**src/rtl/ram16_arbiter.sv**
```systemverilog
// ram16_arbiter: two-port arbiter/sequencer in front of a single ram16.
// Each granted access gets one RAM cycle (ACCESS) followed by a one-cycle
// ack pulse (ACK). Simultaneous requests use round-robin arbitration. Define
// RAM16_ARB_FIXED_PRIO_EN to give port 0 fixed priority instead.
module ram16_arbiter #(
  parameter int unsigned ADDR_SIZE = 9
) (
  input  logic                 clk,
  input  logic                 reset,
  input  logic                 req0,
  input  logic                 we0,
  input  logic [ADDR_SIZE-1:0] addr0,
  input  logic [15:0]          wdata0,
  output logic                 ack0,
  output logic [15:0]          rdata0,
  input  logic                 req1,
  input  logic                 we1,
  input  logic [ADDR_SIZE-1:0] addr1,
  input  logic [15:0]          wdata1,
  output logic                 ack1,
  output logic [15:0]          rdata1,
  output logic [ADDR_SIZE-1:0] ram_addr,
  output logic [15:0]          ram_data_in,
  output logic                 ram_write_rq,
  output logic                 ram_output_en,
  input  logic [15:0]          ram_data_out,
  output logic                 busy
);

  typedef enum logic [1:0] {IDLE, ACCESS, ACK} state_e;

  state_e                 state_q;
  logic                   grant_q;       // port owning the current transaction
  logic                   ack0_q, ack1_q;
  logic [15:0]            rdata0_q, rdata1_q;
  logic [ADDR_SIZE-1:0]   ram_addr_q;
  logic [15:0]            ram_data_in_q;
  logic                   ram_write_rq_q, ram_output_en_q;
  logic                   busy_q;
  logic                   grant_d;       // winner if a grant happens this cycle
  logic                   any_req;
`ifndef RAM16_ARB_FIXED_PRIO_EN
  logic                   last_grant_q;
`endif

  // Arbitration: choose the winner among current requests
  always_comb begin
    any_req = req0 | req1;
`ifdef RAM16_ARB_FIXED_PRIO_EN
    grant_d = ~req0;
`else
    if (req0 && req1) grant_d = ~last_grant_q;
    else              grant_d = ~req0;
`endif
  end

  // Sequencer FSM: IDLE -> ACCESS (one RAM cycle) -> ACK (one-cycle ack)
  always_ff @(posedge clk or negedge reset) begin
    if (!reset) begin
      state_q         <= IDLE;
      grant_q         <= 1'b0;
      ack0_q          <= 1'b0;
      ack1_q          <= 1'b0;
      rdata0_q        <= '0;
      rdata1_q        <= '0;
      ram_addr_q      <= '0;
      ram_data_in_q   <= '0;
      ram_write_rq_q  <= 1'b0;
      ram_output_en_q <= 1'b0;
      busy_q          <= 1'b0;
`ifndef RAM16_ARB_FIXED_PRIO_EN
      last_grant_q    <= 1'b1;
`endif
    end else begin
      case (state_q)
        IDLE: begin
          if (any_req) begin
            ram_addr_q      <= grant_d ? addr1  : addr0;
            ram_data_in_q   <= grant_d ? wdata1 : wdata0;
            ram_write_rq_q  <= grant_d ? we1    : we0;
            ram_output_en_q <= grant_d ? ~we1   : ~we0;
            grant_q         <= grant_d;
`ifndef RAM16_ARB_FIXED_PRIO_EN
            last_grant_q    <= grant_d;
`endif
            busy_q          <= 1'b1;
            state_q         <= ACCESS;
          end
        end
        ACCESS: begin
          if (ram_output_en_q) begin
            if (grant_q) rdata1_q <= ram_data_out;
            else         rdata0_q <= ram_data_out;
          end
          ram_write_rq_q  <= 1'b0;
          ram_output_en_q <= 1'b0;
          ack0_q          <= ~grant_q;
          ack1_q          <= grant_q;
          state_q         <= ACK;
        end
        ACK: begin
          ack0_q  <= 1'b0;
          ack1_q  <= 1'b0;
          busy_q  <= 1'b0;
          state_q <= IDLE;
        end
        default: state_q <= IDLE;
      endcase
    end
  end

  assign ack0          = ack0_q;
  assign ack1          = ack1_q;
  assign rdata0        = rdata0_q;
  assign rdata1        = rdata1_q;
  assign ram_addr      = ram_addr_q;
  assign ram_data_in   = ram_data_in_q;
  assign ram_write_rq  = ram_write_rq_q;
  assign ram_output_en = ram_output_en_q;
  assign busy          = busy_q;

endmodule

```
**config.mk**
```make
export PLATFORM = ihp-sg13g2
export DESIGN_NAME = ram16_arbiter
export DESIGN_NICKNAME = d
export VERILOG_FILES = /design/src/rtl/ram16_arbiter.sv
export SDC_FILE = /design/constraint.sdc
export NUM_CORES = 1
export LEC_CHECK = 0
export BUFFER_PORTS_ARGS = -buffer_cell sg13g2_buf_2
export CELL_PAD_IN_SITES_DETAIL_PLACEMENT = 1
export CELL_PAD_IN_SITES_GLOBAL_PLACEMENT = 1
export CORE_MARGIN = 30
export CORE_UTILIZATION = 42
export CTS_CLUSTER_SIZE = 4
export DETAILED_ROUTE_END_ITERATION = 12
export PLACE_DENSITY = 0.86
export SLEW_MARGIN = 15
export SYNTH_ARGS = -nofsm -noshare
export SYNTH_HDL_FRONTEND = slang
export SYNTH_SLANG_ARGS = --single-unit
export TNS_END_PERCENT = 20
```
**constraint.sdc**
```tcl
create_clock -name clk -period 2.37 [get_ports clk]
set_input_delay 0.474 -clock clk [delete_from_list [all_inputs] [get_ports clk]]
set_output_delay 0.474 -clock clk [all_outputs]
set_load 0.02 [all_outputs]
```
**ihp-sg13g2_excerpts/config.mk**
```make
# From ihp-sg13g2/config.mk (excerpt)
# A value set with ?= is a default, which the design's own settings replace.
export DONT_USE_CELLS += \
sg13g2_lgcp_1 \
sg13g2_sighold \
sg13g2_slgcp_1 \
sg13g2_dfrbp_2
export CORE_MARGIN ?= 17.5
export PLACE_DENSITY ?= 0.65
export MIN_ROUTING_LAYER    ?= Metal2
export MAX_ROUTING_LAYER    ?= Metal5
```
**ihp-sg13g2_excerpts/tech.lef**
```lef
# From ihp-sg13g2/lef/sg13g2_tech.lef (excerpt)
LAYER Metal2
  TYPE ROUTING ;
  DIRECTION VERTICAL ;
  PITCH 0.48 ;
  WIDTH 0.20 ;
END Metal2
LAYER Metal3
  TYPE ROUTING ;
  DIRECTION HORIZONTAL ;
  PITCH 0.42 ;
  WIDTH 0.20 ;
END Metal3
LAYER Metal4
  TYPE ROUTING ;
  DIRECTION VERTICAL ;
  PITCH 0.48 ;
  WIDTH 0.20 ;
END Metal4
LAYER Metal5
  TYPE ROUTING ;
  DIRECTION HORIZONTAL ;
  PITCH 0.42 ;
  WIDTH 0.20 ;
END Metal5
# From ihp-sg13g2/lef/sg13g2_stdcell.lef (excerpt)
SITE CoreSite
  CLASS CORE ;
  SIZE 0.48 BY 3.78 ;
END CoreSite
```
**ihp-sg13g2_excerpts/setRC.tcl**
```tcl
# From ihp-sg13g2/setRC.tcl (excerpt)
# Resistance in kohm and capacitance in pF, per um of wire. Final timing uses extracted values instead.
set_layer_rc -layer Metal2 -resistance 2.53519E-03 -capacitance 1.69121E-04
set_layer_rc -layer Metal3 -resistance 1.54329E-03 -capacitance 1.82832E-04
set_layer_rc -layer Metal4 -resistance 6.31424E-04 -capacitance 1.66454E-04
set_layer_rc -layer Metal5 -resistance 6.84051E-04 -capacitance 8.57431E-05
set_wire_rc -signal -resistance 2.07259E-03 -capacitance 1.73072E-04
set_wire_rc -clock -resistance 2.48603E-03 -capacitance 1.44812E-04
```
**ihp-sg13g2_excerpts/cells.lib**
```liberty
/* Parts of the Liberty data used for synthesis and timing (excerpt, values as in the source). It
   holds, for a selection of cell families, the type with the most instances after synthesis of the
   first run. Some cells of the worst setup path after layout of the first run are included. Delay
   tables are given for some arcs of that path, cut to the rows and columns near its slews and
   loads. Everything else is left out. */
/* ihp-sg13g2/lib/sg13g2_stdcell_typ_1p20V_25C.lib */
library (sg13g2_stdcell_typ_1p20V_25C) {
  delay_model : table_lookup;
  capacitive_load_unit (1,pf);
  leakage_power_unit : "1pW";
  time_unit : "1ns";
  voltage_unit : "1V";
  nom_temperature : 25;
  nom_voltage : 1.2;
  operating_conditions (sg13g2_stdcell_typ_1p20V_25C) {
    process : 1;
    temperature : 25;
    voltage : 1.2;
  }
  lu_table_template (TIMING_DELAY_7x7ds1) {
    variable_1 : input_net_transition;
    variable_2 : total_output_net_capacitance;
  }
  cell (sg13g2_buf_1) {
    area : 7.2576;
    pin (X) {
      direction : "output";
      function : "A";
      timing () {
        related_pin : "A";
        timing_sense : positive_unate;
        timing_type : combinational;
        cell_rise (TIMING_DELAY_7x7ds1) {
          index_1 ("0.0966, 0.174, 0.3294, 0.6408, 1.263");
          index_2 ("0.001, 0.0234, 0.039");
          values ( \
            "0.0829743, 0.149228, 0.192875", \
            "0.103788, 0.170779, 0.214343", \
            "0.132908, 0.202704, 0.246186", \
            "0.172056, 0.249008, 0.292117", \
            "0.224761, 0.315172, 0.358203" \
          );
        }
      }
    }
    pin (A) {
      direction : "input";
      capacitance : 0.00226339;
    }
  }
  cell (sg13g2_dfrbpq_1) {
    area : 48.9888;
    cell_leakage_power : 510.516;
    pin (Q) {
      direction : "output";
      function : "IQ";
      timing () {
        related_pin : "CLK";
        timing_sense : non_unate;
        timing_type : rising_edge;
        cell_fall (TIMING_DELAY_7x7ds1) {
          index_1 ("0.0186, 0.0966");
          index_2 ("0.0234, 0.039");
          values ( \
            "0.209118, 0.243731", \
            "0.246853, 0.281603" \
          );
        }
      }
    }
    pin (CLK) {
      direction : "input";
      capacitance : 0.00276968;
    }
    pin (D) {
      direction : "input";
      capacitance : 0.00141962;
    }
    pin (RESET_B) {
      direction : "input";
      capacitance : 0.00508666;
    }
    ff (IQ,IQN) {
      clear : "RESET_B'";
      clocked_on : "CLK";
      next_state : "D";
    }
  }
  cell (sg13g2_nand3_1) {
    area : 9.072;
    pin (Y) {
      direction : "output";
      function : "!(A*B*C)";
      timing () {
        related_pin : "B";
        timing_sense : negative_unate;
        timing_type : combinational;
        cell_rise (TIMING_DELAY_7x7ds1) {
          index_1 ("0.0966, 0.174");
          index_2 ("0.001, 0.0234");
          values ( \
            "0.057047, 0.136423", \
            "0.0721303, 0.171405" \
          );
        }
      }
    }
    pin (A) {
      direction : "input";
      capacitance : 0.00287977;
    }
    pin (B) {
      direction : "input";
      capacitance : 0.00300949;
    }
    pin (C) {
      direction : "input";
      capacitance : 0.00297917;
    }
  }
  cell (sg13g2_nand4_1) {
    area : 10.8864;
    cell_leakage_power : 91.5718;
    pin (Y) {
      direction : "output";
      function : "!(A*B*C*D)";
    }
    pin (A) {
      direction : "input";
      capacitance : 0.00287103;
    }
    pin (B) {
      direction : "input";
      capacitance : 0.00301034;
    }
    pin (C) {
      direction : "input";
      capacitance : 0.00302907;
    }
    pin (D) {
      direction : "input";
      capacitance : 0.00299934;
    }
  }
  cell (sg13g2_nor2_1) {
    area : 7.2576;
    pin (Y) {
      direction : "output";
      function : "!(A+B)";
      timing () {
        related_pin : "A";
        timing_sense : negative_unate;
        timing_type : combinational;
        cell_rise (TIMING_DELAY_7x7ds1) {
          index_1 ("0.0966, 0.174, 0.3294");
          index_2 ("0.039, 0.0648");
          values ( \
            "0.294121, 0.442904", \
            "0.322426, 0.471306", \
            "0.376611, 0.528871" \
          );
        }
      }
    }
    pin (A) {
      direction : "input";
      capacitance : 0.00304068;
    }
    pin (B) {
      direction : "input";
      capacitance : 0.00291906;
    }
  }
  cell (sg13g2_o21ai_1) {
    area : 9.072;
    cell_leakage_power : 126.64;
    pin (Y) {
      direction : "output";
      function : "!((A1+A2)*B1)";
    }
    pin (A1) {
      direction : "input";
      capacitance : 0.00337155;
    }
    pin (A2) {
      direction : "input";
      capacitance : 0.0033406;
    }
    pin (B1) {
      direction : "input";
      capacitance : 0.00320963;
    }
  }
}
```
The excerpt's cells in the synthesized netlist of the first run
cells by type
  cell                           count  area (um^2)
  dfrbpq_1                       66     3,233.3
  nand4_1                        50     544.3
  o21ai_1                        29     263.1
  nand3_1                        27     244.9
  buf_1                          13     94.3
  nor2_1                         3      21.8
  types not in the excerpt (19)  77     1,079.5
  all cells                      265    5,481.2

Worst setup path after layout of the first run, arc by arc
Loads are pin plus wire capacitance. Wire resistance can move a delay away from a plain table lookup.

launch
  path kind = reg2reg
  clock arrival at the launching flip-flop = 0.3278 ns

arcs
  cell      pins    edges       wire delay to the input (ns)  slew at the input (ns)  fanout  load capacitance (pF)  cell delay (ns)  arrival at the output (ns)
  dfrbpq_1  CLK->Q  rise->fall  0.0000                        0.0320                  8       0.0317                 0.2337           0.5615
  nor2_1    A->Y    fall->rise  0.0003                        0.1025                  8       0.0453                 0.3321           0.8938
  buf_1     A->X    rise->rise  0.0010                        0.3805                  7       0.0364                 0.2462           1.1410
  buf_1     A->X    rise->rise  0.0001                        0.1551                  5       0.0223                 0.1622           1.3034
  buf_1     A->X    rise->rise  0.0003                        0.0992                  6       0.0270                 0.1600           1.4636
  nand4_1   C->Y    rise->fall  0.0002                        0.1163                  1       0.0072                 0.1601           1.6239
  nand3_1   B->Y    fall->rise  0.0001                        0.1241                  1       0.0022                 0.0668           1.6909

at the end point
  arrival time = 1.6909 ns
  required time = 2.5808 ns
  slack = 0.8899 ns

==> metrics.md, run 1 <==
| Metric | Value |
|---|---|
| Post-synthesis simple-gate area fraction | about 18% |
| Pre-antenna DRT Iters | 4 |
| Clock Skew | 6.85 ps |
| Die Y-Extent | 174 um |
| Pin slew with the least headroom to its limit | 381 ps |
| Hold-fix buffers, CTS | 0 |
| Via density | 6.19 |
| Post-synthesis mux area share | 11.3% |
| Io pins | 134 |
| GRT Residual Overflow | 0 |
| Most frequent cells after synthesis | dfrbpq_1 (66), nand4_1 (50), o21ai_1 (29) |
| Largest net degree at the start of global routing | 17 |
| Antenna violations before repair | 0 |
| Residual DRC count | 0 |
| Failing checks | fanout limit |
| Die area | 30400 sq um |
| Placed Area | 6770 sq um |
| IO Port Bufs | 133 |
| P per Cell Area | 676 nW/um^2 |
| Final hold violations | 0 |
| Register area share after synthesis | 59.0% |
| Post-CTS Resized | 0 |
| H-tree levels | 4 |
| Yosys top cell area share | 59.0% |
| Nets | 510 |
| CTS Sinks | 66 |
| Final setup vio count | 0 |
| RSZ-0062 raised after global routing | no |
| Clock Latency Late Sink | between 300 and 400 ps |
| Layout area overhead | 32.1% |
| Inserted Diodes | 0 |
| Critical path arrival | around 1700 ps |
| Fin crit share | about 62% |
| Tap cells | 0 |
| Largest family of logic cells by synthesized area | simple AND/OR/NAND/NOR gates |
| CP startpoint kind | flop |
| Max rail drop VDD | 8600 uV |
| Core Box Area | approximately 13000 sq um |
| CP Data Required Time | 2580 ps |
| Antenna-violating nets left | 0 |
| Area leader, netlist | dfrbpq_1 |
| Drt first-iter violations | ~180 |
| Fin. max-slew vios | 0 |
| Reg clk slew, reported paths | around 30 ps |
| Yosys reg bits | 66 |
| Core Rows | 30 |
| Xor-xnor portion of the synthesized cell area | 0% |
| Hold Crit Class | flop to flop |
| Dominant cells by area after synthesis | dfrbpq_1 (59%), nand4_1 (9.9%), mux2_1 (7.0%) |
| DR WL/cell | approximately 36 um |
| Status | complete, but fails checks |
| Postcts setup bufs | 0 |
| First-pass GRT wire length | 23.3 mm |
| Max-cap violations | 0 |
| LEAKAGE | 0.359 uW |
| Setup TNS | 0 ps |
| Gp weighted congestion | 0.587 |
| Syn Nets | 337 |
| Horiz. Die Dim | 174 um |
| Number of buffers created by CTS | 17 |
| CTS tree | built |
| Most frequent cell after synthesis | dfrbpq_1 |
| Relative slew slack | 84.8% |
| Vias in the first global route | 3024 |
| Finished Cell Area | ~7200 sq um |
| Worst-case reg-to-reg path depth | 6 |
| Top_reg_cell synth | dfrbpq_1 |
| Final min period | 1480 ps |
| Worst Hold Path Cells | 2 |
| Pins over their fanout limit | 1 |
| Total number of vias | roughly 2800 |
| FMAX | 676 MHz |
| Clock buffer depth | 2 |
| Dpl hpwl | ~13 mm |
| Total GRT Usage | 7.02% |
| CP Capture Type | flop |
| Final WL | about 16 mm |
| Yosys cell types | 25 |
| Compound-Gate Fraction of Synth Area | 6.52% |
| Setup CP Type | flop to flop |
| Cells after Synth | 265 |
| Initial Utilization | 42.5% |
| Flop2flop setup slack | 890 ps |
| Avg Inst Size Synth | 20.7 sq um |
| CP Max Fanout | 8 |
| Fraction of layout cells with a size suffix above 1 | 37.6% |
| Root Buffer | buf_4 |
| Ys Warns | 1 |
| Post-Synthesis Cell Area | 5480 sq um |
| PnR Total Power | 4890 uW |
[registers in the layout (all words and copies together) (netlist names), 2 cells and up]
register	cells
state_q	2
ram_data_in	16
rdata1	16
ram_addr	9
rdata0	16
[critical path: stages, from the launching register on]
cell and delay (ps):
dfrbpq_1 230, nor2_1 330, buf_1 250, buf_1 160
buf_1 160, nand4_1 160, nand3_1 70
[area by class of cell]
class / instances / area (sq um)
clock buffers: 17 / 392
clock inverters: 14 / 76.2
fillers: 854 / 5660
inverters: 7 / 38.1
multi-input cells: 167 / 1960
flip-flops and latches: 66 / 3230
repair buffers: 179 / 1540
[cells by family after synthesis]
| kind of cell | count (synthesis) |
|---|---|
| buffers and inverters | 32 |
| and+or+nand+nor | 97 |
| DFF | 66 |
| muxes | 33 |
| AOI/OAI and AO/OA | 37 |
[per-layer routing]
| layer | up-vias | global-route usage [%] | routed length [um] |
|---|---|---|---|
| Metal5 | - | 0 | 0 |
| Metal4 | 0 | 0 | 294 |
| Metal3 | 53 | 12.2 | 7970 |
| Metal2 | 1332 | 16.2 | 7840 |
| Metal1 | 1402 | - | - |
[path summary, 6_finish.rpt]
check | from | end
worst max-delay path | state_q[0] | ram_addr[5]
worst min-delay path | busy | busy
worst max register to register | state_q[0] | ram_addr[5]
worst min register to register | busy | busy
max in group asynchronous | reset | rdata0[15]
min in group asynchronous | reset | ram_data_in[0]
[metrics by stage]
| step | hold WS, ps | worst slack (ps) | instances | utilization (%) |
|---|---|---|---|---|
| 2_1_floorplan | 294 | 1270 | 265 | - |
| 3_3_place_gp | 287 | 956 | 419 | 52.5 |
| 3_5_place_dp | 294 | 868 | 419 | 52.5 |
| 4_1_cts | 309 | 912 | 450 | 56.1 |
| 5_1_grt | 311 | 771 | 450 | 56.1 |
| 6_report | 306 | 890 | 450 | 56.1 |
[power breakdown]
part,switching [uW],internal (uW)
clock network,329,526
registers,203,2240
logic,918,672
total,1450,3440
[layout by cell type, fill, tap and decap left out]
| cell type | count |
|---|---|
| buf_2 | 135 |
| dfrbpq_1 | 66 |
| nand4_1 | 50 |
| buf_1 | 44 |
| o21ai_1 | 29 |
| nand3_1 | 27 |
| mux2_1 | 21 |
| inv_1 | 21 |
| buf_8 | 16 |
| mux2_2 | 12 |
| nor2_2 | 3 |
| nor2_1 | 3 |
| nor2b_1 | 3 |
| and2_1 | 3 |
| or2_2 | 2 |
| nand2_1 | 2 |
| a21oi_1 | 2 |
| a22oi_1 | 2 |
| a221oi_1 | 2 |
| a21o_1 | 2 |
| nand3b_1 | 1 |
| nand2b_1 | 1 |
| nor3_1 | 1 |
| or3_1 | 1 |
| buf_4 | 1 |
No activity file was read; power rests on OpenSTA's default activity.
==> run 2: changes to the inputs <==
CORE_UTILIZATION = 39   (was 42)
PLACE_DENSITY = 0.8   (was 0.86)
clock period = 1.4 ns   (was 2.37 ns; I/O delays follow)
==> run 2 against run 1 <==
Net effect: the run still ends with fanout limit unresolved; hold slack got worse by 160 ps; clock power increased by 68%; wire length decreased by 1.9%; largest power group unchanged; via count decreased by 2.5%; non-clock buffer count increased by 2; sequential share of layout area decreased by 0.33 points; cell count increased by 0.44%; setup slack got worse by 650 ps; die area increased by 5.0%.
==> metrics.md, run 2 (synthesized netlist as in run 1, its figures left out) <==
| Metric | Value |
|---|---|
| Status | complete, but fails checks |
| Failing checks | fanout limit |
| Die Y-Extent | 179 um |
| Antenna violations before repair | 0 |
| IO Port Bufs | 133 |
| Total number of vias | ~2700 |
| First-pass GRT wire length | 22.7 mm |
| RSZ-0062 raised after global routing | no |
| Switch Pwr | 2400 uW |
| Fraction of layout cells with a size suffix above 1 | 38.7% |
| CP startpoint kind | flop |
| Relative slew slack | around nine tenths |
| Hold-fix buffers, CTS | 0 |
| Max stage delay on crit path | 260 ps |
| Nets | between 500 and 600 |
| Drt first-iter violations | 126 |
| Io pins | 134 |
| Number of buffers created by CTS | 17 |
| Dpl hpwl | roughly 13 mm |
| Final setup vio count | 0 |
| P_int | around 5800 uW |
| Final hold violations | 0 |
| Setup CP Type | flop to flop |
| CP cell instances | nand3b_1 > nor2_2 > buf_2 > mux2_1 |
| Pre-antenna DRT Iters | 4 |
| Inserted Diodes | 0 |
| WHS | ~150 ps |
| Flop pwr share | 50.2% |
| Antenna-violating nets left | 0 |
| Critical path arrival | 1370 ps |
| Die area | 31900 sq um |
| Post-CTS Resized | 0 |
| Reg clk slew, reported paths | 30 ps |
| CP Capture Type | flop |
| Combinational power share | 32.3% |
| Largest net degree at the start of global routing | 17 |
| CP Max Fanout | 8 |
| Net Sw Frac | 29.1% |
| Routed length on Metal3 | around 7.5 mm |
| Most common cell after layout, fill and taps aside | buf_2 |
| Metal4 wire length | about 130 um |
| Initial Utilization | 39.6% |
| Via density | roughly 6 |
| Vias in the first global route | 2963 |
| Fin. max-slew vios | 0 |
| Fin crit share | 82.7% |
| GRT Residual Overflow | 0 |
| Clock share of power | roughly 18% |
| Critical-path top delay cell | dfrbpq_1 |
| CTS tree | built |
| Setup TNS | 0 ps |
| Most frequent cells in the layout | buf_2 (139), dfrbpq_1 (66), nand4_1 (50), buf_1 (40), o21ai_1 (29) |
| Flop2flop setup slack | around 240 ps |
| DR WL/cell | 35.0 um |
| Worst slack at placement | about 250 ps |
| Horiz. Die Dim | 179 um |
| Total GRT Usage | 6.66% |
| Pin slew with the least headroom to its limit | ~260 ps |
| P per Cell Area | 1130 nW/um^2 |
| Setup ws final | 242 ps |
| FMAX | 864 MHz |
| Root Buffer | buf_4 |
| Residual DRC count | 0 |
| Final min period | approximately 1200 ps |
| Clock Skew | 3.37 ps |
| Layout area overhead | 33.1% |
| Final WL | about 16 mm |
| Core Box Area | 13800 sq um |
| LEAKAGE | 0.411 uW |
| Max rail drop VDD | 15300 uV |
| Pins over their fanout limit | 1 |
| Core Rows | 31 |
| CTS Sinks | 66 |
| Postcts setup bufs | 0 |
| Metal2 WL | 8.22 mm |
| Max-cap violations | 0 |
| Gp weighted congestion | between 0.5 and 0.6 |
| Tap cells | 0 |
| Clock buffer depth | 2 |
| CP Data Required Time | 1610 ps |
| Hold Crit Class | input pin to flop |
| Clock Latency Late Sink | 330 ps |
| H-tree levels | 4 |
-- run 2: cell types whose count changed in the layout (fill, tap and decap cells not counted) --
| cell | before | now |
|---|---|---|
| buf_1 | 44 | 40 |
| buf_2 | 135 | 139 |
| buf_8 | 16 | 18 |
-- run 2: stage by stage --
step / power (uW) / instance area [sq um] / instances / util (%)
after floorplan: 5700 / 5480 / 265 / -
after global placement: 6780 / 6830 / 421 / 49.3
after detailed placement: 6850 / 6830 / 421 / 49.3
after CTS: 8340 / 7290 / 452 / 52.7
after global routing: 8660 / 7290 / 452 / 52.7
final: 8240 / 7290 / 452 / 52.7
-- run 2: worst paths after layout --
path / cells past startpoint / to / from
worst max-delay path: 4 / rdata0[13] / state_q[0]
worst min-delay path: 3 / ram_addr[6] / addr1[6]
worst max register to register: 4 / rdata0[13] / state_q[0]
worst min register to register: 2 / ack0 / ack0
max in group asynchronous: 3 / ram_addr[6] / reset
min in group asynchronous: 1 / rdata1[2] / reset
-- run 2: area by class of cell --
cell class | instances | area (sq um)
multi-input cells | 167 | 1960
clock buffers | 17 | 392
clock inverters | 14 | 76.2
flip-flops and latches | 66 | 3230
fillers | 941 | 6540
repair buffers | 181 | 1600
inverters | 7 | 38.1
-- run 2: critical path, delay by kind of cell, from the launching register on --
kind | cells | cell delay (ps)
buffers and inverters | 1 | 210
DFF | 1 | 260
muxes | 1 | 190
and+or+nand+nor | 2 | 390
-- run 2: per-layer routing --
layer | GRT usage, % | part of all wire, % | up-vias
Metal4 | 0 | 0.84 | 0
Metal5 | 0 | 0 | -
Metal2 | 16.0 | 52 | 1278
Metal3 | 11.1 | 47 | 30
Metal1 | - | - | 1408
-- run 2: power by group through the flow --
stage               Sequential, uW  Clock, uW  Combinational, uW
floorplan                     4550          0               1150
global placement              4130          0               2650
detailed placement            4160          0               2690
CTS                           4150       1480               2710
global route                  4220       1560               2890
finish                        4140       1440               2660
==> run 3: changes to the inputs <==
clock period = 1.1 ns   (was 1.4 ns; I/O delays follow)
==> run 3 against run 2 <==
Net effect: the run still ends with fanout limit unresolved; setup slack worse by 160 ps; hold slack worse by 68 ps; design area up 3.2%; critical endpoint is now ram_data_in[3]; via count up 0.96%; clock power up 28%; sequential power up 27%; cell count up 3.1%; count of clock-buffer cells in the layout unchanged; die area unchanged; clock skew down 1.5 ps; fmax up 14%; largest cell class unchanged; combinational power up 37%.
==> metrics.md, run 3 (synthesized netlist as in run 1, its figures left out) <==
| Metric | Value |
|---|---|
| Nets | 526 |
| Metal2 WL | 8.40 mm |
| CP startpoint kind | flop |
| Largest net degree at the start of global routing | 17 |
| Horiz. Die Dim | between 150 and 200 um |
| Die area | 31900 sq um |
| Initial Utilization | 39.6% |
| Status | complete, but fails checks |
| Hold-fix buffers, CTS | 0 |
| First-pass GRT wire length | 23.1 mm |
| Pins over their fanout limit | 1 |
| IO Port Bufs | approximately 130 |
| Setup TNS | 0 ps |
| Core Box Area | 13800 sq um |
| Number of buffers created by CTS | 17 |
| Gp weighted congestion | between 0.5 and 0.6 |
| Relative slew slack | 91.1% |
| Final core occ | approximately 54% |
| Io pins | 134 |
| Clock Latency Late Sink | 330 ps |
| CTS tree | built |
| Antenna violations before repair | 0 |
| Die Y-Extent | 179 um |
| P per Cell Area | 1430 nW/um^2 |
| Clock buffer depth | 2 |
| Fin crit share | 92.3% |
| RSZ-0062 raised after global routing | no |
| Hold Crit Class | input pin to flop |
| Total number of vias | between 2000 and 3000 |
| Clock Skew | 1.91 ps |
| Final WL | 16.0 mm |
| Pin slew with the least headroom to its limit | between 200 and 250 ps |
| CP Data Required Time | approximately 1300 ps |
| LEAKAGE | roughly 0.40 uW |
| Pre-antenna DRT Iters | 4 |
| Finished Cell Area | 7530 sq um |
| Max-cap violations | 0 |
| Fin. max-slew vios | 0 |
| FMAX | slightly below 1000 MHz |
| PnR Total Power | between 10000 and 15000 uW |
| Final hold violations | 0 |
| Worst-case reg-to-reg path depth | 5 |
| Final setup vio count | 0 |
| Worst slack at placement | approximately 16 ps |
| Vias in the first global route | 3055 |
| Root Buffer | buf_4 |
| Reg clk slew, reported paths | 30 ps |
| Final min period | 1010 ps |
| DR WL/cell | 34.4 um |
| Most frequent cells in the layout | buf_2 (152), dfrbpq_1 (66), nand4_1 (50), buf_1 (33), o21ai_1 (29) |
| Inserted Diodes | 0 |
| Tap cells | 0 |
| Most common cell after layout, fill and taps aside | buf_2 |
| Via density | 5.88 |
| Antenna-violating nets left | 0 |
| Total GRT Usage | slightly below 7% |
| Metal4 wire length | 141 um |
| Hold_sp | addr1[3] |
| Placed Area | 7010 sq um |
| Core Rows | 31 |
| CP Max Fanout | 8 |
| CP Launch Point | state_q[1] |
| Failing checks | fanout limit |
| Routed length on Metal3 | 7.48 mm |
| Setup ws final | 85.0 ps |
| Layout area overhead | 37.3% |
| Residual DRC count | 0 |
| Worst Hold Path Cells | 3 |
| Drt first-iter violations | between 100 and 150 |
| Dpl hpwl | 13.1 mm |
| Startpoint of the worst-slack reg-to-reg timing path | state_q[1] |
| Setup CP Type | flop to flop |
| Critical path arrival | 1220 ps |
| CP Capture Type | flop |
| H-tree levels | 4 |
| GRT Residual Overflow | 0 |
| CTS Sinks | between 60 and 70 |
| Fraction of layout cells with a size suffix above 1 | 42.3% |
| Max rail drop VDD | 23100 uV |
## run 3: cell types whose count changed in the layout (fill, tap and decap cells not counted)
cell    previous run  this run
nor2_1             3         2
buf_1             40        33
buf_2            139       152
nor2_2             3         4
buf_8             18        23
buf_4              1         4
## run 3: cell type report
type	instances	area, sq um
Clock buffer	17	392
Inverter	7	38.1
Multi-Input combinational cell	167	1960
Clock inverter	14	76.2
Fill cell	917	6310
Sequential cell	66	3230
Timing Repair Buffer	195	1830
## run 3: critical path: stages, from the launching register on
cell and delay, ps:
dfrbpq_1 200, buf_1 120, or2_2 200, buf_2 150, o21ai_1 120, nand3_1 90
## run 3: worst paths after layout
| path | slack (ps) | to |
|---|---|---|
| worst max register to register | 90 | ram_data_in[3] |
| worst min register to register | 290 | busy |
| max in group asynchronous | 610 | rdata0[11] |
| min in group asynchronous | 130 | rdata0[0] |
| worst min-delay path | 80 | ram_addr[3] |
| worst max-delay path | 90 | ram_data_in[3] |
## run 3: where the power goes
group | total, uW | switching [uW] | internal [uW]
Clock | 1840 | 711 | 1130
Combinational | 3650 | 2000 | 1650
Sequential | 5250 | 412 | 4840
Total | 10700 | 3120 | 7620
## run 3: layer usage
| metal | share of wire [%] | vias to the layer above | track usage (%) |
|---|---|---|---|
| Metal5 | 0 | - | 0 |
| Metal4 | 0.88 | 0 | 0 |
| Metal3 | 47 | 36 | 11.1 |
| Metal2 | 52 | 1265 | 16.6 |
| Metal1 | - | 1441 | - |
## run 3: repair_timing
item	in CTS	in global routing
resized for setup	1	2
gates cloned	0	0
pin swaps	0	1
endpoints found under the setup margin	1	17
setup buffers	0	3
## run 3: through the flow
stage,cells,hold slack (ps)
2_1_floorplan,265,294
3_3_place_gp,432,282
3_5_place_dp,432,289
4_1_cts,463,67.9
5_1_grt,466,56.2
6_report,466,78.0
